## config.mk

```make
export PLATFORM = asap7
export DESIGN_NAME = pong_rally_controller
export DESIGN_NICKNAME = d
export VERILOG_FILES = /design/src/rtl/pong_rally_controller.sv
export SDC_FILE = /design/constraint.sdc
export NUM_CORES = 1
export LEC_CHECK = 0
export ABC_AREA = 0
export BUFFER_PORTS_ARGS = -buffer_cell BUFx2_ASAP7_75t_R
export CAP_MARGIN = 5
export CORE_MARGIN = 1.5
export CORE_UTILIZATION = 60
export CORNER = TC
export DETAILED_ROUTE_END_ITERATION = 12
export GPL_ROUTABILITY_DRIVEN = 1
export PLACE_DENSITY = 0.83
export SLEW_MARGIN = 0
export SYNTH_ARGS = -nofsm -noshare
export SYNTH_HDL_FRONTEND = slang
export SYNTH_SLANG_ARGS = --single-unit
```

## constraint.sdc

```tcl
# times in ps, capacitances in fF
create_clock -name clock -period 1330 [get_ports clock]
set_input_delay 199.5 -clock clock [delete_from_list [all_inputs] [get_ports clock]]
set_output_delay 199.5 -clock clock [all_outputs]
set_load 3 [all_outputs]
```

## src/rtl/pong_rally_controller.sv

```systemverilog
// Rally sequencer for one Pong ball: detects wall/paddle hits and misses,
// drives the bounce command, speed and ball run enable, and keeps both scores.
module pong_rally_controller #(
    parameter int SCREEN_X     = 640,
    parameter int SCREEN_Y     = 480,
    parameter int PADDLE_L_X   = 16,
    parameter int PADDLE_R_X   = 616,
    parameter int PADDLE_W     = 8,
    parameter int PADDLE_H     = 64,
    parameter int WIN_SCORE    = 9,
    parameter int SERVE_CYCLES = 1000,
    parameter int SPEED_INIT   = 4,
    parameter int SPEED_MIN    = 1,
    parameter int RALLY_STEP   = 4
) (
    input  logic       clock,
    input  logic       reset,
    input  logic       start,
    input  logic [9:0] ball_x,
    input  logic [9:0] ball_y,
    input  logic [7:0] ball_size_x,
    input  logic [7:0] ball_size_y,
    input  logic [9:0] paddle_l_y,
    input  logic [9:0] paddle_r_y,
    output logic [1:0] bounce,
    output logic [2:0] speed,
    output logic       ball_run,
    output logic [3:0] score_l,
    output logic [3:0] score_r,
    output logic       game_over,
    output logic       winner
);

    // state     | meaning
    // IDLE      | waiting for start after reset
    // SERVE     | ball held at centre while the serve counter runs
    // PLAY      | ball moving; miss/paddle/wall detection active
    // ACK       | bounce held until the ball position changes
    // SCORE     | one cycle to decide between next serve and game over
    // GAME_OVER | final scores held until start
    typedef enum logic [2:0] {
        ST_IDLE,
        ST_SERVE,
        ST_PLAY,
        ST_ACK,
        ST_SCORE,
        ST_GAME_OVER
    } state_t;

    localparam logic [1:0]  BOUNCE_NONE   = 2'b00;
    localparam logic [1:0]  BOUNCE_PADDLE = 2'b01;
    localparam logic [1:0]  BOUNCE_WALL   = 2'b10;
    localparam logic [10:0] L_FACE_X      = 11'(PADDLE_L_X + PADDLE_W);
    localparam logic [10:0] R_FACE_X      = 11'(PADDLE_R_X);
    localparam logic [10:0] LIMIT_X       = 11'(SCREEN_X);
    localparam logic [10:0] LIMIT_Y       = 11'(SCREEN_Y);
    localparam logic [10:0] PAD_H         = 11'(PADDLE_H);
    localparam logic [15:0] SERVE_LAST    = 16'(SERVE_CYCLES - 1);
    localparam logic [3:0]  HIT_LAST      = 4'(RALLY_STEP - 1);
    localparam logic [3:0]  WIN           = 4'(WIN_SCORE);
    localparam logic [2:0]  SPD_INIT      = 3'(SPEED_INIT);
    localparam logic [2:0]  SPD_MIN       = 3'(SPEED_MIN);

    state_t      state, state_next;
    logic [1:0]  bounce_next;
    logic [2:0]  speed_next;
    logic        ball_run_next;
    logic [3:0]  score_l_next, score_r_next;
    logic        game_over_next, winner_next;
    logic [3:0]  hit_cnt, hit_cnt_next;
    logic [15:0] serve_cnt, serve_cnt_next;
    logic [9:0]  lat_x, lat_x_next;
    logic [9:0]  lat_y, lat_y_next;
    logic        scored_r, scored_r_next;

    logic [10:0] ball_x_w, ball_y_w, sum_x, sum_y;
    logic [10:0] pad_l_top, pad_r_top;
    logic        miss_l, miss_r, hit_l, hit_r, wall, moved;

    // All geometry is done in 11 bits so edge sums never wrap.
    always_comb begin
        ball_x_w  = {1'b0, ball_x};
        ball_y_w  = {1'b0, ball_y};
        sum_x     = ball_x_w + {3'b000, ball_size_x};
        sum_y     = ball_y_w + {3'b000, ball_size_y};
        pad_l_top = {1'b0, paddle_l_y};
        pad_r_top = {1'b0, paddle_r_y};
        miss_l    = (ball_x == 10'd0);
        miss_r    = (sum_x >= LIMIT_X);
        hit_l     = (ball_x_w == L_FACE_X) &&
                    (ball_y_w < pad_l_top + PAD_H) && (sum_y > pad_l_top);
        hit_r     = (sum_x == R_FACE_X) &&
                    (ball_y_w < pad_r_top + PAD_H) && (sum_y > pad_r_top);
        wall      = (ball_y == 10'd0) || (sum_y >= LIMIT_Y);
        moved     = (ball_x != lat_x) || (ball_y != lat_y);
    end

    always_comb begin
        state_next     = state;
        bounce_next    = bounce;
        speed_next     = speed;
        ball_run_next  = ball_run;
        score_l_next   = score_l;
        score_r_next   = score_r;
        game_over_next = game_over;
        winner_next    = winner;
        hit_cnt_next   = hit_cnt;
        serve_cnt_next = serve_cnt;
        lat_x_next     = lat_x;
        lat_y_next     = lat_y;
        scored_r_next  = scored_r;

        case (state)
            ST_IDLE: begin
                ball_run_next = 1'b0;
                if (start) begin
                    score_l_next   = 4'd0;
                    score_r_next   = 4'd0;
                    serve_cnt_next = 16'd0;
                    state_next     = ST_SERVE;
                end
            end

            ST_SERVE: begin
                ball_run_next = 1'b0;
                bounce_next   = BOUNCE_NONE;
                speed_next    = SPD_INIT;
                hit_cnt_next  = 4'd0;
                if (serve_cnt == SERVE_LAST) begin
                    serve_cnt_next = 16'd0;
                    ball_run_next  = 1'b1;
                    state_next     = ST_PLAY;
                end else begin
                    serve_cnt_next = serve_cnt + 16'd1;
                end
            end

            ST_PLAY: begin
                ball_run_next = 1'b1;
                if (miss_l) begin
                    score_r_next  = score_r + 4'd1;
                    scored_r_next = 1'b1;
                    ball_run_next = 1'b0;
                    state_next    = ST_SCORE;
                end else if (miss_r) begin
                    score_l_next  = score_l + 4'd1;
                    scored_r_next = 1'b0;
                    ball_run_next = 1'b0;
                    state_next    = ST_SCORE;
                end else if (hit_l || hit_r) begin
                    bounce_next = BOUNCE_PADDLE;
                    lat_x_next  = ball_x;
                    lat_y_next  = ball_y;
                    state_next  = ST_ACK;
                end else if (wall) begin
                    bounce_next = BOUNCE_WALL;
                    lat_x_next  = ball_x;
                    lat_y_next  = ball_y;
                    state_next  = ST_ACK;
                end
            end

            ST_ACK: begin
                // The bounce register itself records whether this was a paddle ACK.
                if (moved) begin
                    bounce_next = BOUNCE_NONE;
                    state_next  = ST_PLAY;
                    if (bounce == BOUNCE_PADDLE) begin
                        if (hit_cnt == HIT_LAST) begin
                            hit_cnt_next = 4'd0;
                            if (speed > SPD_MIN)
                                speed_next = speed - 3'd1;
                        end else begin
                            hit_cnt_next = hit_cnt + 4'd1;
                        end
                    end
                end
            end

            ST_SCORE: begin
                ball_run_next = 1'b0;
                bounce_next   = BOUNCE_NONE;
                if ((scored_r ? score_r : score_l) == WIN) begin
                    game_over_next = 1'b1;
                    winner_next    = scored_r;
                    state_next     = ST_GAME_OVER;
                end else begin
                    serve_cnt_next = 16'd0;
                    state_next     = ST_SERVE;
                end
            end

            ST_GAME_OVER: begin
                ball_run_next  = 1'b0;
                game_over_next = 1'b1;
                if (start) begin
                    score_l_next   = 4'd0;
                    score_r_next   = 4'd0;
                    game_over_next = 1'b0;
                    serve_cnt_next = 16'd0;
                    state_next     = ST_SERVE;
                end
            end

            default: begin
                state_next = ST_IDLE;
            end
        endcase
    end

    always_ff @(posedge clock) begin
        if (reset) begin
            state     <= ST_IDLE;
            bounce    <= BOUNCE_NONE;
            speed     <= SPD_INIT;
            ball_run  <= 1'b0;
            score_l   <= 4'd0;
            score_r   <= 4'd0;
            game_over <= 1'b0;
            winner    <= 1'b0;
            hit_cnt   <= 4'd0;
            serve_cnt <= 16'd0;
            lat_x     <= 10'd0;
            lat_y     <= 10'd0;
            scored_r  <= 1'b0;
        end else begin
            state     <= state_next;
            bounce    <= bounce_next;
            speed     <= speed_next;
            ball_run  <= ball_run_next;
            score_l   <= score_l_next;
            score_r   <= score_r_next;
            game_over <= game_over_next;
            winner    <= winner_next;
            hit_cnt   <= hit_cnt_next;
            serve_cnt <= serve_cnt_next;
            lat_x     <= lat_x_next;
            lat_y     <= lat_y_next;
            scored_r  <= scored_r_next;
        end
    end

endmodule

```

==> results of run 1 <==
==> routing by layer <==
layer | up-vias | part of all wire (%) | track usage [%]
M1 | 2292 | - | -
M2 | 3195 | 36 | 18.8
M3 | 305 | 51 | 18.7
M4 | 56 | 8.2 | 2.36
M5 | 0 | 4.1 | 2.84
M6 | 0 | 0 | 0
M7 | - | 0 | 0
==> power groups by stage <==
stage	clock [uW]	combinational [uW]	sequential (uW)
final	45.1	105	74.5
after global routing	47.3	110	75.0
after CTS	45.5	105	74.5
after detailed placement	0	104	76.7
after global placement	0	103	76.6
after floorplan	0	95.3	73.4
==> state kept, by name, indices dropped and copies added, names as in the netlist <==
| name | flops |
|---|---|
| state | 3 |
| score_l | 4 |
| game_over | 1 |
| winner | 1 |
| scored_r | 1 |
| hit_cnt | 4 |
| serve_cnt | 16 |
| lat_x | 10 |
| bounce | 2 |
| lat_y | 10 |
| speed | 3 |
| score_r | 4 |
| ball_run | 1 |
==> cells in the mapped netlist (all sizes together), types with 3 or more instances <==
master  count
MAJ        17
AND4        9
AO21       24
XNOR2      53
OAI21      17
AOI221     20
INV        70
AOI22       3
AND2       37
NAND2      33
NOR2       41
AO22        6
OA21       21
OR4        22
AO211       3
FA          4
OR3        22
AND3       40
OA31        6
AND5        5
AO221      10
AOI21       3
XOR2       19
DFFHQN     60
BUF        27
OA211      11
AOI211      7
OR2        10
==> critical path, delay by kind of cell <==
kind	cells	cell delay, ps
AO/OA/AOI/OAI	8	272
buffers and inverters	3	49
AND/OR/NAND/NOR	3	176
adder cells (fa/ha/maj)	3	131
==> kinds of logic (layout without fill, tap and decap cells) <==
family,count (synthesis),after routing,synth area share [%]
AO/OA/AOI/OAI,143,143,25.3
buffers and inverters,97,160,7.17
XOR/XNOR,72,72,14.8
flip-flops,60,60,22.3
adder cells (fa/ha/maj),21,21,3.89
AND/OR/NAND/NOR,225,225,26.5
==> layout by cell type (no fill, tap or decap), types with 6 or more instances in the layout <==
cell type,netlist,final
NAND2x1,32,32
AOI211x1,7,7
OR4x1,22,22
OAI21x1,17,17
AND3x1,40,40
AND2x2,36,36
AND4x1,9,9
OR3x1,22,22
AO21x1,24,24
AOI221x1,20,20
MAJx2,17,17
BUFx2,18,75
OA21x2,21,21
OA31x2,6,6
OR2x2,10,10
XOR2x2,19,19
DFFHQNx1,60,60
OA211x2,11,11
INVx1,69,69
BUFx4,0,9
XNOR2x2,51,51
AO221x1,10,10
AO22x1,6,6
NOR2x1,41,41
==> final cells by class <==
| type | instances | area, um2 | share of cell area [%] |
|---|---|---|---|
| multi-input combinational | 461 | 55.2 | 64.5 |
| sequential | 60 | 17.5 | 20.5 |
| timing repair buffer | 74 | 5.39 | 6.31 |
| inverter | 70 | 3.11 | 3.63 |
| tap | 82 | 2.39 | 2.80 |
| clock buffer | 15 | 1.84 | 2.15 |
| clock inverter | 1 | 0.102 | 0.119 |
==> stage by stage <==
stage	hold slack [ps]	instances	total power (uW)	util [%]	instance area (um2)
final	64.1	763	225	67.8	85.5
after global routing	64.6	763	232	67.8	85.5
after CTS	64.4	763	225	67.8	85.5
after detailed placement	63.0	747	181	66.3	83.6
after global placement	63.3	747	179	66.3	83.6
after floorplan	61.1	618	169	-	78.3
==> how the worst max path moves through the flow <==
stage	to	slack (ps)	depth (start not counted)
final	lat_x[0]	538	17
after global routing	lat_y[6]	516	17
after CTS	lat_x[6]	545	17
after detailed placement	state[2]	485	19
after global placement	state[2]	503	19
after floorplan	lat_y[0]	611	18
==> impl_metrics.py, run 1 <==
metrics = {
    "die": {
        "initial_utilization_pct": 62.1,
        "num_io_pins": 75,
        "die_area_um2": 208,
        "core_um2": 126,
        "die_height_um": 14.4,
        "die_x_um": 14.4,
        "fp-row-count": 41,
    },
    "placed_design": {
        "post-place-ws_ps": 485,
        "io_buffers": 74,
        "dpl.hpwl_um": 1210,
        "place.gp.congestion": 0.565,
    },
    "route": {
        "dr.pass1.iters": 4,
        "drc": 0,
        "routed_wl_um": 1520,
        "wl_per_cell_um": 1.99,
        "vias": 5848,
        "antenna_left": 0,
        "first_iter_violations": 112,
        "wl_m4_um": 125,
        "wl_m3_um": 779,
        "m2Wirelength_um": 554,
        "vias_per_cell": 7.66,
    },
    "power_and_ir_drop": {
        "p_leak_uw": 0.0678,
        "pwr-share-seq_pct": 33.2,
        "switchingPower_uw": 82.8,
        "switching_share_pct": 36.9,
        "comb_power_share_pct": 46.7,
        "p_int_uw": 142,
        "clkPwrFrac_pct": 20.1,
        "power.density_nw_per_um2": 2630,
        "ir_worst_vdd_uv": 938,
    },
    "hold_path": {
        "min_from": "lat_y[0]",
        "hold_depth": 1,
        "holdPathEnd": "lat_y[0]",
        "hold_class": "flop to flop",
    },
    "critical_path": {
        "reg2reg_depth": 8,
        "start_kind": "input port",
        "crit_fanout": 20,
        "worstPathArrival_ps": 834,
        "r2r_setup_slack_ps": 788,
        "timing.rr.end": "lat_x[0]",
        "endpoint_kind": "flop",
        "path_cells": "BUFx2, AO22x1, AO21x1, AOI22x1, OA31x2, INVx1, MAJx2, MAJx2, INVx1, FAx1, OA21x2, AO21x1, NAND2x1, AND4x1, NAND2x1, AO31x2, AOI221x1",
        "max_stage_delay_ps": 80,
        "timing.rr.start": "state[2]",
        "worstSetupPathType": "input port to flop",
        "critPathSlowestCell": "AND4x1",
        "cp-startpoint": "ball_x[1]",
        "required_ps": 1372,
    },
    "layout": {
        "final_net_count": 739,
        "fill_cells": 668,
        "area_growth_pct": 9.22,
        "num_antenna_cells": 0,
        "drive_above_1_share_pct": 40.4,
    },
    "logic_synthesis": {
        "syn_inst": 618,
        "synthTopCellsByArea": "DFFHQNx1 22%, XNOR2x2 10%, AOI221x1 5.2%",
        "synthesis.area_um2": 78.3,
        "ys_seq_area_share_pct": 22.3,
        "async_flop_share_pct": 0,
        "postSynthAreaPerCell_um2": 0.127,
        "synth_cell_type_count": 44,
        "synth_top_area_cell": "DFFHQNx1",
        "yosys.area.top_type_share_pct": 22.3,
        "yosys_warnings": 1,
        "ys.flop_type": "DFFHQNx1",
        "synth_seq_cells": 60,
        "syn-num-nets": 681,
    },
    "timing": {
        "worstMarginPinSlew_ps": 199,
        "setup_viol": 0,
        "finalSetupTns_ps": 0,
        "slew-limit-headroom_pct": 37.7,
        "hold_viol": 0,
        "clock.fmax_mhz": 1260,
        "slew_viol_final": 0,
        "rsz0062_at_grt": "no",
        "final.setup.worst_slack_ps": 538,
        "fin_skew_ps": 3.57,
        "fin_crit_ps": 792,
        "min_period_over_period_pct": 59.6,
    },
    "clocking": {
        "cts_setup_buffers": 0,
        "cts_buffer_depth": 2,
        "ctsResizeCount": 0,
        "clock-root-buffer": "BUFx4",
        "cts_hold_buf": 0,
        "cts_tree": "done",
        "clock_sinks": 60,
        "cts_buffers": 9,
        "clk_latency_ps": 62,
        "htreeDepth": 3,
        "clk_pin_slew_ps": 20,
    },
    "grt": {
        "grt.total_usage_pct": 8.82,
        "grt_pass1_wl_um": 2490,
        "grt.overflow.total": 0,
        "grt_max_degree": 33,
        "grt_pass1_vias": 5541,
    },
    "job": {
        "cap_violations": 0,
    },
    "outcome": {
        "status": "finished clean",
    },
}
No activity file was read; power rests on OpenSTA's default activity.
==> run 2: changes to the inputs <==
clock period = 750 ps   (was 1330 ps; I/O delays follow)
==> run 2 against run 1 <==
Global-route usage up 0.24 points. Critical endpoint is now lat_y[1]. Clock skew barely moved. Sequential share of layout area barely moved. Critical path type unchanged. Setup slack got worse by 440 ps. Power grew 76%. First-iteration DRC count grew 38%. Clock power rose by 61%. Register-to-register slack got worse by 500 ps.
==> impl_metrics.py, run 2 (synthesis gave the netlist of run 1 again) <==
metrics = {
    "timing": {
        "worstMarginPinSlew_ps": 188,
        "hold_ws_ps": 63.6,
        "setup_viol": 0,
        "min_period_over_period_pct": 86.7,
        "slew-limit-headroom_pct": 41.1,
        "slew_viol_final": 0,
        "rsz0062_at_grt": "no",
        "fin_crit_ps": 650,
        "fin_skew_ps": 3.56,
        "clock.fmax_mhz": 1540,
        "finalSetupTns_ps": 0,
        "hold_viol": 0,
    },
    "critical_path": {
        "timing.rr.start": "state[2]",
        "r2r_setup_slack_ps": 289,
        "timing.rr.end": "lat_y[1]",
        "start_kind": "input port",
        "max_stage_delay_ps": 74,
        "critical_path.top_delay_family": "compound AO/OA/AOI/OAI gates",
        "path_cells": "BUFx2, AO22x1, AO21x1, AOI22x1, OA31x2, INVx1, MAJx2, MAJx2, INVx1, FAx1, OR4x1, AO221x1, AO21x1, AO221x1, AO221x1, AO211x2, AO31x2, AOI221x1",
        "endpoint_kind": "flop",
        "crit_path_frequent_cell": "AO221x1",
        "reg2reg_depth": 8,
        "critPathSlowestCell": "FAx1",
        "crit_end": "lat_y[1]",
        "cp-startpoint": "ball_x[1]",
        "worstSetupPathType": "input port to flop",
        "required_ps": 791,
        "worstPathArrival_ps": 691,
        "worst-path-buf-inv": 3,
        "crit_fanout": 20,
        "cp_num_cells": 18,
    },
    "placed_design": {
        "io_buffers": 74,
        "placed_cells": 752,
        "dpl.hpwl_um": 1250,
        "place.gp.congestion": 0.541,
    },
    "die": {
        "die_area_um2": 208,
        "initial_utilization_pct": 62.1,
        "die_height_um": 14.4,
        "die_x_um": 14.4,
        "core_um2": 126,
        "fp-row-count": 41,
        "num_io_pins": 75,
    },
    "clocking": {
        "cts_buffers": 9,
        "clock-root-buffer": "BUFx4",
        "cts_hold_buf": 0,
        "clock_sinks": 60,
        "clk_latency_ps": 61,
        "cts_tree": "done",
        "htreeDepth": 3,
        "cts_setup_buffers": 0,
        "cts_buffer_depth": 2,
        "clk_pin_slew_ps": 20,
        "ctsResizeCount": 0,
    },
    "layout": {
        "drive_above_1_share_pct": 40.7,
        "finalNonFillerCells": 767,
        "largestRegisters": "serve_cnt (16), lat_x (10), lat_y (10)",
        "largest_register_ffs": 16,
        "max_flop_register": "serve_cnt",
        "area_growth_pct": 9.48,
        "utilization_pct": 68.0,
        "final_common_cell": "BUFx2",
        "mostFrequentLayoutCells": "76 x BUFx2, 69 x INVx1, 60 x DFFHQNx1, 51 x XNOR2x2, 41 x NOR2x1",
        "num_antenna_cells": 0,
        "final_net_count": 744,
    },
    "route": {
        "wl_per_cell_um": 2.03,
        "dr.pass1.iters": 3,
        "vias_per_cell": 7.61,
        "drc": 0,
        "antenna_left": 0,
        "routed_wl_um": 1560,
        "first_iter_violations": 154,
        "vias": 5837,
    },
    "power_and_ir_drop": {
        "p_leak_uw": 0.0681,
        "ir_worst_vdd_uv": 1500,
        "power.density_nw_per_um2": 4600,
    },
    "grt": {
        "grt.total_usage_pct": 9.06,
        "grt.overflow.total": 0,
        "grt_pass1_wl_um": 2540,
        "grt_pass1_vias": 5522,
        "grt_max_degree": 33,
    },
    "job": {
        "cap_violations": 0,
    },
    "hold_path": {
        "hold_class": "flop to flop",
    },
    "outcome": {
        "status": "finished clean",
    },
}
run 2: worst min path at each step:
| stage | start | endpoint | cells after the start |
|---|---|---|---|
| after floorplan | lat_y[0] | lat_y[0] | 1 |
| after global placement | lat_x[7] | lat_x[7] | 1 |
| after detailed placement | lat_x[5] | lat_x[5] | 1 |
| after CTS | lat_x[4] | lat_x[4] | 1 |
| after global routing | lat_x[7] | lat_x[7] | 1 |
| final | lat_x[4] | lat_x[4] | 1 |
run 2: area by class of cell:
type	count	area, um2
flip-flops and latches	60	17.5
multi-input cells	461	55.2
inverters	70	3.11
fillers	681	40.4
well taps	82	2.39
clock buffers	15	1.71
repair buffers	79	5.83
run 2: per-layer routing:
metal	share of wire, %	vias up	wire length [um]	global-route usage [%]
M1	-	2300	-	-
M7	0	-	0	0
M6	0	0	0	0
M3	52	293	807	19.2
M4	8.0	53	125	2.21
M2	36	3189	558	19.4
M5	4.0	2	62	3.05
run 2: metrics by stage:
| stage | area, um2 | worst slack [ps] | power (uW) |
|---|---|---|---|
| 3_3_place_gp | 84.0 | 62.8 | 322 |
| 2_1_floorplan | 78.3 | 118 | 299 |
| 3_5_place_dp | 84.0 | 47.1 | 325 |
| 6_report | 85.7 | 99.6 | 395 |
| 4_1_cts | 85.7 | 108 | 395 |
| 5_1_grt | 85.7 | 86.4 | 407 |
run 2: power by group:
| part | internal [uW] | switching, uW | total [uW] |
|---|---|---|---|
| clock | 40.0 | 32.5 | 72.5 |
| sequential | 117 | 15.6 | 133 |
| combinational | 91.7 | 97.8 | 190 |
run 2: worst reg2reg max path, stage by stage, from the launching register on:
cell and delay (ps):
DFFHQNx1 90, INVx1 38, OR3x1 46, OR4x1 40, OR4x1 51, AND4x1 30, NAND2x1 36, AO31x2 84
AOI221x1 36
